**src/rtl/noc_out_port_pkg.sv**
```systemverilog
// rtl/noc_out_port_pkg.sv - shared router definitions: direction indices, port FSM states, flit field offsets
package noc_out_port_pkg;

  localparam logic [2:0] DIR_W = 3'd0;
  localparam logic [2:0] DIR_S = 3'd1;
  localparam logic [2:0] DIR_E = 3'd2;
  localparam logic [2:0] DIR_N = 3'd3;
  localparam logic [2:0] DIR_L = 3'd4;
  localparam int NUM_DIRS = 5;

  localparam int FLIT_TAIL_BIT = 4;

  typedef enum logic [2:0] {
    ST_IDLE = 3'd0,
    ST_READ = 3'd1,
    ST_LOAD = 3'd2,
    ST_REQ  = 3'd3,
    ST_ACK  = 3'd4
  } port_state_t;

  // Destination X sits at the bottom of the flit, destination Y directly above it.
  function automatic int dest_y_lsb(input int coord_w);
    return coord_w;
  endfunction

endpackage

```
**src/rtl/noc_xy_route.sv**
```systemverilog
// rtl/noc_xy_route.sv - dimension-ordered XY route: resolve X first, then Y, else deliver locally
module noc_xy_route
  import noc_out_port_pkg::*;
#(
  parameter int COORD_W = 1,
  parameter int X_COORD = 0,
  parameter int Y_COORD = 0
) (
  input  logic [COORD_W-1:0] dest_x,
  input  logic [COORD_W-1:0] dest_y,
  output logic [2:0]         dir
);

  localparam logic [COORD_W-1:0] MY_X = COORD_W'(X_COORD);
  localparam logic [COORD_W-1:0] MY_Y = COORD_W'(Y_COORD);

  always_comb begin
    dir = DIR_L;
    if (dest_x > MY_X)      dir = DIR_E;
    else if (dest_x < MY_X) dir = DIR_W;
    else if (dest_y > MY_Y) dir = DIR_N;
    else if (dest_y < MY_Y) dir = DIR_S;
  end

endmodule

```
**src/rtl/noc_out_port.sv**
```systemverilog
// rtl/noc_out_port.sv - router output stage: pops FIFO flits and delivers them over 4-phase req/ack
module noc_out_port
  import noc_out_port_pkg::*;
#(
  parameter int DATA_WIDTH = 37,
  parameter int COORD_W    = 1,
  parameter int X_COORD    = 0,
  parameter int Y_COORD    = 0,
  parameter int TAIL_BIT   = FLIT_TAIL_BIT
) (
  input  logic                  clk,
  input  logic                  reset,
  input  logic [DATA_WIDTH-1:0] fifo_q,
  input  logic                  fifo_empty,
  output logic                  fifo_rdreq,
  output logic [DATA_WIDTH-1:0] data_out,
  output logic                  Outr_L,
  output logic                  Outr_N,
  output logic                  Outr_E,
  output logic                  Outr_S,
  output logic                  Outr_W,
  input  logic                  Outw_L,
  input  logic                  Outw_N,
  input  logic                  Outw_E,
  input  logic                  Outw_S,
  input  logic                  Outw_W
);

  localparam int DY_LSB = dest_y_lsb(COORD_W);

  port_state_t           state_q, state_d;
  logic                  rdreq_q, rdreq_d;
  logic [DATA_WIDTH-1:0] data_q, data_d;
  logic [NUM_DIRS-1:0]   outr_q, outr_d;
  logic [2:0]            dir_q, dir_d;
  logic                  locked_q, locked_d;
  logic                  tail_q, tail_d;
  logic [2:0]            route_dir;
  logic [2:0]            dir_use;
  logic [NUM_DIRS-1:0]   outw_vec;

  assign outw_vec = {Outw_L, Outw_N, Outw_E, Outw_S, Outw_W};

  noc_xy_route #(
    .COORD_W (COORD_W),
    .X_COORD (X_COORD),
    .Y_COORD (Y_COORD)
  ) u_route (
    .dest_x (fifo_q[COORD_W-1:0]),
    .dest_y (fifo_q[DY_LSB +: COORD_W]),
    .dir    (route_dir)
  );

  // Body and tail flits follow the head's direction; their address bits are payload.
  assign dir_use = locked_q ? dir_q : route_dir;

  always_comb begin
    state_d  = state_q;
    rdreq_d  = 1'b0;
    data_d   = data_q;
    outr_d   = outr_q;
    dir_d    = dir_q;
    locked_d = locked_q;
    tail_d   = tail_q;
    case (state_q)
      ST_IDLE: begin
        if (!fifo_empty) begin
          rdreq_d = 1'b1;
          state_d = ST_READ;
        end
      end
      ST_READ: state_d = ST_LOAD;
      ST_LOAD: begin
        data_d   = fifo_q;
        tail_d   = fifo_q[TAIL_BIT];
        dir_d    = dir_use;
        locked_d = 1'b1;
        outr_d   = NUM_DIRS'(1) << dir_use;
        state_d  = ST_REQ;
      end
      ST_REQ: begin
        if (outw_vec[dir_q]) begin
          outr_d  = '0;
          state_d = ST_ACK;
        end
      end
      ST_ACK: begin
        if (!outw_vec[dir_q]) begin
          if (tail_q) locked_d = 1'b0;
          state_d = ST_IDLE;
        end
      end
      default: state_d = ST_IDLE;
    endcase
  end

  always_ff @(posedge clk) begin
    if (!reset) begin
      state_q  <= ST_IDLE;
      rdreq_q  <= 1'b0;
      data_q   <= '0;
      outr_q   <= '0;
      dir_q    <= DIR_W;
      locked_q <= 1'b0;
      tail_q   <= 1'b0;
    end else begin
      state_q  <= state_d;
      rdreq_q  <= rdreq_d;
      data_q   <= data_d;
      outr_q   <= outr_d;
      dir_q    <= dir_d;
      locked_q <= locked_d;
      tail_q   <= tail_d;
    end
  end

  assign fifo_rdreq = rdreq_q;
  assign data_out   = data_q;
  assign Outr_W     = outr_q[DIR_W];
  assign Outr_S     = outr_q[DIR_S];
  assign Outr_E     = outr_q[DIR_E];
  assign Outr_N     = outr_q[DIR_N];
  assign Outr_L     = outr_q[DIR_L];

endmodule

```
**config.mk**
```make
export PLATFORM = asap7
export DESIGN_NAME = noc_out_port
export DESIGN_NICKNAME = d
export VERILOG_FILES = /design/src/rtl/noc_out_port_pkg.sv /design/src/rtl/noc_xy_route.sv /design/src/rtl/noc_out_port.sv
export SDC_FILE = /design/constraint.sdc
export NUM_CORES = 1
export LEC_CHECK = 0
export ABC_AREA = 1
export ABC_CLOCK_PERIOD_IN_PS = 397
export BUFFER_PORTS_ARGS = -buffer_cell BUFx2_ASAP7_75t_R
export CELL_PAD_IN_SITES_DETAIL_PLACEMENT = 0
export CELL_PAD_IN_SITES_GLOBAL_PLACEMENT = 1
export CORE_MARGIN = 2
export CORE_UTILIZATION = 40
export CORNER = WC
export CTS_BUF_LIST = BUFx2_ASAP7_75t_R
export CTS_CLUSTER_DIAMETER = 50
export DETAILED_ROUTE_END_ITERATION = 10
export GPL_ROUTABILITY_DRIVEN = 1
export GPL_TIMING_DRIVEN = 0
export HOLD_SLACK_MARGIN = 15.0
export PLACE_DENSITY = 0.86
export SYNTH_ARGS = -nofsm -noshare
export SYNTH_HDL_FRONTEND = slang
export SYNTH_HIERARCHICAL = 1
export SYNTH_MINIMUM_KEEP_SIZE = 0
export SYNTH_SLANG_ARGS = --single-unit
```
**constraint.sdc**
```tcl
# times in ps, capacitances in fF
create_clock -name clk -period 397 [get_ports clk]
set_input_delay 39.7 -clock clk [delete_from_list [all_inputs] [get_ports clk]]
set_output_delay 39.7 -clock clk [all_outputs]
set_load 0.5 [all_outputs]
```
==> flow_metrics.env, run 1 <==
export IMPL_grt_total_usage=0.0573
export IMPL_drtAntennaViolNets=0
export IMPL_outcome="complete, no violations"
export IMPL_grt_m3_usage=0.120
export IMPL_synthDistinctLibCells=29
export IMPL_ctsResizeCount=0
export IMPL_tightest_slew_ps=147
export IMPL_synth_area_leaders="DFFHQNx1 41%, OA21x2 23%, INVx1 6.6%"
export IMPL_rr_endpoint="state_q[2]"
export IMPL_numCtsBuffers=5
export IMPL_gr_total_overflow=0
export IMPL_syn_to_final_growth_pct=40.4
export IMPL_drc=0
export IMPL_first_iter_violations=30
export IMPL_core_area_um2=86.3
export IMPL_grt_max_degree=15
export IMPL_ios=88
export IMPL_synth_simple_area_share=0.135
export IMPL_m4_length_um=76
export IMPL_cts_tree="done"
export IMPL_placedCellCount=435
export IMPL_setup_violations=0
export IMPL_syn_inst=281
export IMPL_cts_clk_slew_worst_paths_ps=64
export IMPL_pwr_share_comb=0.537
export IMPL_rrSetupSlack_ps=30
export IMPL_fin_ws_ps=30.2
export IMPL_dr_wl_m3_um=410
export IMPL_cp_arrival_ps=432
export IMPL_io_buffers=86
export IMPL_synth_fa_ha_area_frac=0
export IMPL_wirelength_um=851
export IMPL_yosysTopAreaCell="DFFHQNx1"
export IMPL_ys_seq_area_frac=0.406
export IMPL_slew_limit_headroom=0.540
export IMPL_num_rows=34
export IMPL_finalNonFillerCells=520
export IMPL_fmax_mhz=2730
export IMPL_grt_pass1_vias=2937
export IMPL_finalHoldViolCount=0
export IMPL_root_buffer="BUFx2"
export IMPL_pre_cts_ws_ps=26.6
export IMPL_m4_usage=0.0277
export IMPL_max_cap_violations=0
export IMPL_finalCritPeriodShare=0.924
export IMPL_p_sw_uw=197
export IMPL_drive_gt1_frac=0.639
export IMPL_fin_skew_ps=9.86
export IMPL_cts_sinks=50
export IMPL_critPathLaunchType="flop"
export IMPL_p_int_uw=372
export IMPL_m2_length_um=316
export IMPL_synth_compound_area_share=0.329
export IMPL_rr_worst_depth=6
export IMPL_synth_comb_area_leader="compound AO/OA/AOI/OAI gates"
export IMPL_die_h_um=13.5
export IMPL_antenna_cells=0
export IMPL_wl_per_cell_um=1.64
export IMPL_die_x_um=13.5
export IMPL_hp_class="in2reg"
export IMPL_rsz0062_at_grt="false"
export IMPL_clock_latency_ps=86
export IMPL_dr_pass1_iters=2
export IMPL_slew_viol_final=0
export IMPL_synth_top_area_frac=0.406
export IMPL_dieArea_um2=182
export IMPL_startpoint="state_q[1]"
export IMPL_avgSynthCellArea_um2=0.128
export IMPL_synthArstFlopShare=0
export IMPL_r2r_start="state_q[1]"
export IMPL_nNetsFinal=497
export IMPL_finalSetupTns_ps=0
export IMPL_hpwlAfterDp_um=640
export IMPL_power_switching_share=0.346
export IMPL_synth_most_common_cell="OA21x2"
export IMPL_synthesis_area_um2=35.9
export IMPL_p_leak_nw=688
export IMPL_finalCriticalPeriod_ps=367
export IMPL_yosys_area_share_xor_xnor=0
export IMPL_pwr_share_clk=0.084
export IMPL_cts_buffer_depth=2
export IMPL_seqPwrFrac=0.379
export IMPL_synth_seq_cells=50
export IMPL_required_ps=462
export IMPL_yosys_warnings=33
export IMPL_grt_pass1_wl_mm=1.37
export IMPL_h_tree_depth=2
export IMPL_m2_usage=0.108
export IMPL_vias_per_cell=5.68
export IMPL_endpoint_kind="flop"
export IMPL_place_congestion=0.558
export IMPL_initial_core_util=0.416
export IMPL_peakVddDrop_v=0.00313
export IMPL_syn_nets=326
export IMPL_power_density_nw_per_um2=11300
export IMPL_crit_type="reg2reg"
export IMPL_cp_endpoint="state_q[2]"
export IMPL_grt_busiest_layer="M3"
export IMPL_vias=2953
export IMPL_synthFlopType="DFFHQNx1"
export IMPL_synthTopCellsByCount="81 x OA21x2, 54 x INVx1, 50 x DFFHQNx1, 14 x BUFx2, 14 x OAI21x1"
export IMPL_critPathMaxFanout=8
==> final cells by class <==
cell class | instances | area (µm²)
Tap cell | 68 | 1.98
Fill cell | 470 | 35.9
Timing Repair Buffer | 164 | 12.0
Buffer | 18 | 1.78
Multi-Input combinational cell | 152 | 16.6
Sequential cell | 50 | 14.6
Clock buffer | 5 | 0.365
Inverter | 61 | 2.90
Clock inverter | 2 | 0.131
==> cell usage in the layout, fill, tap and decap left out, types with 2 or more instances in the layout <==
master	Yosys	layout
NAND2x2	2	2
NAND3x1	6	6
AO21x1	2	2
AND3x1	3	3
AOI21x1	12	12
BUFx6f	1	2
INVx1	54	54
INVx3	1	2
BUFx12f	2	2
NOR2x1	7	7
OA21x2	81	81
NAND2x1	6	6
INVx2	4	5
NOR2x2	4	4
OAI21x1	14	14
AND4x1	6	6
DFFHQNx1	50	50
BUFx2	14	182
AND2x2	2	2
==> layer usage <==
metal / vias to the layer above / share of wire
M3: 156 / 0.48
M6: 0 / 0
M5: 0 / 0.056
M1: 1240 / -
M2: 1504 / 0.37
M4: 53 / 0.089
M7: - / 0
==> logic make-up (layout without fill, tap and decap cells) <==
logic type / Yosys count / count (layout)
AO/OA/AOI/OAI: 111 / 111
buffers and inverters: 79 / 250
flip-flops: 50 / 50
AND/OR/NAND/NOR: 41 / 41
==> power groups by stage <==
stage | Combinational, mW | Clock [mW] | Sequential, mW
floorplan | 0.224 | 0 | 0.222
global placement | 0.291 | 0 | 0.223
detailed placement | 0.293 | 0 | 0.223
CTS | 0.304 | 0.0490 | 0.217
global route | 0.323 | 0.0523 | 0.218
finish | 0.306 | 0.0481 | 0.216
==> state kept, by name (all words and copies together), names as in the netlist <==
| name | count |
|---|---|
| data_out | 37 |
| outr_q | 5 |
| dir_q | 3 |
| state_q | 3 |
| fifo_rdreq | 1 |
| locked_q | 1 |
==> worst min-delay path by stage <==
stage	slack [ps]	from	depth (start not counted)	endpoint
5_1_grt	19	fifo_empty	5	fifo_rdreq
3_5_place_dp	80	fifo_empty	3	fifo_rdreq
4_1_cts	16	fifo_q[0]	3	data_out[0]
3_3_place_gp	79	fifo_empty	3	fifo_rdreq
6_report	24	fifo_empty	5	fifo_rdreq
2_1_floorplan	51	fifo_empty	2	fifo_rdreq
==> timing repair <==
action,in CTS,in global routing
endpoints found under the setup margin,0,23
endpoints found under the hold margin,38,1
setup buffers,0,1
hold buffers,76,1
==> critical path: stages (launching register included) <==
cell and delay, ps:
DFFHQNx1 118, NOR2x1 48, NAND2x2 41, INVx2 28, NAND3x2 55, AOI21x1 38
NOR2x2 19
==> through the flow <==
step	util	total power [mW]	instance area, µm²	hold WS (ps)
final	0.584	0.570	50.4	23.7
after global routing	0.584	0.594	50.4	19.0
after CTS	0.582	0.570	50.2	16.2
after detailed placement	0.512	0.516	44.1	80.5
after global placement	0.512	0.514	44.1	78.7
after floorplan	-	0.446	35.9	51.3
Note: power is estimated with default switching activity, not from simulation.
==> inputs of run 2 (changes only) <==
--- a/config.mk
+++ b/config.mk
@@ -10,7 +10,7 @@
 export BUFFER_PORTS_ARGS = -buffer_cell BUFx2_ASAP7_75t_R
 export CELL_PAD_IN_SITES_DETAIL_PLACEMENT = 0
 export CELL_PAD_IN_SITES_GLOBAL_PLACEMENT = 1
-export CORE_MARGIN = 2
+export CORE_MARGIN = 2.5
 export CORE_UTILIZATION = 40
 export CORNER = WC
 export CTS_BUF_LIST = BUFx2_ASAP7_75t_R
@@ -19,9 +19,7 @@
 export GPL_ROUTABILITY_DRIVEN = 1
 export GPL_TIMING_DRIVEN = 0
 export HOLD_SLACK_MARGIN = 15.0
-export PLACE_DENSITY = 0.86
+export PLACE_DENSITY = 0.93
 export SYNTH_ARGS = -nofsm -noshare
 export SYNTH_HDL_FRONTEND = slang
-export SYNTH_HIERARCHICAL = 1
-export SYNTH_MINIMUM_KEEP_SIZE = 0
 export SYNTH_SLANG_ARGS = --single-unit
==> run 2 against run 1 <==
Against the previous run: clock power about the same; sequential power shrank 31%; utilization is 1.1 points higher; critical path type unchanged.
==> flow_metrics.env, run 2 <==
export IMPL_outcome="complete, no violations"
export IMPL_p_leak_nw=666
export IMPL_required_ps=462
export IMPL_finalHoldViolCount=0
export IMPL_die_h_um=14.3
export IMPL_r2r_start="state_q[1]"
export IMPL_tightest_slew_ps=142
export IMPL_synthesis_area_um2=34.6
export IMPL_grt_pass1_wl_mm=1.38
export IMPL_clock_latency_ps=83
export IMPL_m2_length_um=289
export IMPL_m4_length_um=112
export IMPL_slew_limit_headroom=0.555
export IMPL_max_cap_violations=0
export IMPL_peakVddDrop_v=0.00180
export IMPL_placed_area_um2=42.8
export IMPL_largest_reg_flops=37
export IMPL_drive_gt1_frac=0.628
export IMPL_dr_wl_m3_um=413
export IMPL_placedCellCount=428
export IMPL_fin_skew_ps=10.3
export IMPL_total_power_uw=312
export IMPL_min_delay_start="fifo_empty"
export IMPL_slew_viol_final=0
export IMPL_synthFlopType="DFFHQNx1"
export IMPL_cts_tree="done"
export IMPL_h_tree_depth=2
export IMPL_io_buffers=87
export IMPL_hold_path_depth=5
export IMPL_first_iter_violations=76
export IMPL_pre_cts_ws_ps=36.3
export IMPL_finalInstanceArea_um2=49.0
export IMPL_nNetsFinal=491
export IMPL_syn_nets=320
export IMPL_drc=0
export IMPL_wirelength_um=881
export IMPL_synthArstFlopShare=0
export IMPL_vias=2867
export IMPL_finalNonFillerCells=512
export IMPL_die_x_um=14.3
export IMPL_synthDistinctLibCells=27
export IMPL_ys_seq_area_frac=0.422
export IMPL_vias_per_cell=5.60
export IMPL_cts_sinks=50
export IMPL_setup_violations=0
export IMPL_critPathMaxFanout=10
export IMPL_ios=88
export IMPL_syn_inst=275
export IMPL_core_area_um2=82.3
export IMPL_dieArea_um2=204
export IMPL_antenna_cells=0
export IMPL_finalSetupTns_ps=0
export IMPL_finalCritPeriodShare=0.928
export IMPL_power_density_nw_per_um2=6370
export IMPL_num_rows=33
export IMPL_syn_to_final_growth_pct=41.7
export IMPL_endpoint_kind="flop"
export IMPL_critPathLaunchType="flop"
export IMPL_fmax_mhz=2710
export IMPL_avgSynthCellArea_um2=0.126
export IMPL_initial_core_util=0.420
export IMPL_grt_max_degree=15
export IMPL_cts_clk_slew_worst_paths_ps=67
export IMPL_cts_buffer_depth=2
export IMPL_mostFrequentLayoutCells="182 x BUFx2, 78 x OA21x2, 56 x INVx1"
export IMPL_synth_seq_cells=50
export IMPL_finalCriticalPeriod_ps=368
export IMPL_maxUsedRoutingLayer="M5"
export IMPL_rr_worst_depth=5
export IMPL_yosysTopAreaCell="DFFHQNx1"
export IMPL_gr_total_overflow=0
export IMPL_hp_class="in2reg"
export IMPL_cp_arrival_ps=433
export IMPL_wl_per_cell_um=1.72
export IMPL_synth_area_leaders="DFFHQNx1 42%, OA21x2 23%, INVx1 7.1%"
export IMPL_whs_ps=28.3
export IMPL_synthTopCellsByCount="78 x OA21x2, 56 x INVx1, 50 x DFFHQNx1, 14 x NOR2x1"
export IMPL_drtAntennaViolNets=0
export IMPL_rrSetupSlack_ps=29
export IMPL_root_buffer="BUFx2"
export IMPL_final_util=0.595
export IMPL_grt_pass1_vias=2863
export IMPL_dr_pass1_iters=4
export IMPL_synth_most_common_cell="OA21x2"
export IMPL_fillCellCount=437
export IMPL_yosys_warnings=1
export IMPL_hpwlAfterDp_um=666
export IMPL_hold_path_end="fifo_rdreq"
export IMPL_rr_endpoint="data_out[9]"
export IMPL_synth_top_area_frac=0.422
export IMPL_place_congestion=0.552
export IMPL_rsz0062_at_grt="false"
export IMPL_crit_type="reg2reg"
export IMPL_grt_total_usage=0.0515
export IMPL_fin_ws_ps=28.6
export IMPL_final_common_cell="BUFx2"
export IMPL_numCtsBuffers=5
-- run 2: changes by cell type after synthesis, sizes merged, moves of 3 or more --
cell   before  now
AND2        3    6
AND4        6    1
BUF        18   15
NOR2       11   15
OA21       81   78
OAI21      14   10
-- run 2: worst max-delay path, cell delays in order (launching register included) --
cell and delay [ps]:
DFFHQNx1 119, INVx1 31, AND3x2 62, BUFx2 61, OA21x2 46, OA21x2 31
-- run 2: worst max path at each step --
stage | from | end | depth (start not counted)
after floorplan | dir_q[1] | state_q[2] | 6
after global placement | state_q[1] | data_out[5] | 5
after detailed placement | state_q[1] | data_out[9] | 5
after CTS | state_q[1] | data_out[9] | 5
after global routing | state_q[1] | data_out[9] | 5
final | state_q[1] | data_out[9] | 5
-- run 2: logic make-up after synthesis --
logic type,share of synthesized area
flops,0.422
simple gates,0.137
compound gates,0.323
buf+inv,0.118
-- run 2: what timing repair did --
item,CTS,global route
endpoints found under the hold margin,38,0
hold buffers,77,0
resized for setup,0,0
setup endpoints to repair,0,0
setup buffers,0,0
-- run 2: report_power, final --
group	switching [mW]	internal, mW
Clock	0.0351	0.0132
Combinational	0.0516	0.0618
Sequential	0.00650	0.143
-- run 2: area by class of cell --
cell class                 instances  area, µm²  area share
multi-input combinational        151       15.9       0.325
sequential                        50       14.6       0.298
timing repair buffer             164       12.0       0.244
inverter                          59       2.71      0.0554
tap                               66       1.92      0.0393
buffer                            15       1.37      0.0280
clock buffer                       6      0.437     0.00893
clock inverter                     1     0.0875     0.00179
-- run 2: metal layers --
metal	up-vias	GRT usage
M1	1215	-
M7	-	0
M4	57	0.0343
M5	0	0.0259
M2	1428	0.0891
M3	167	0.103
M6	0	0
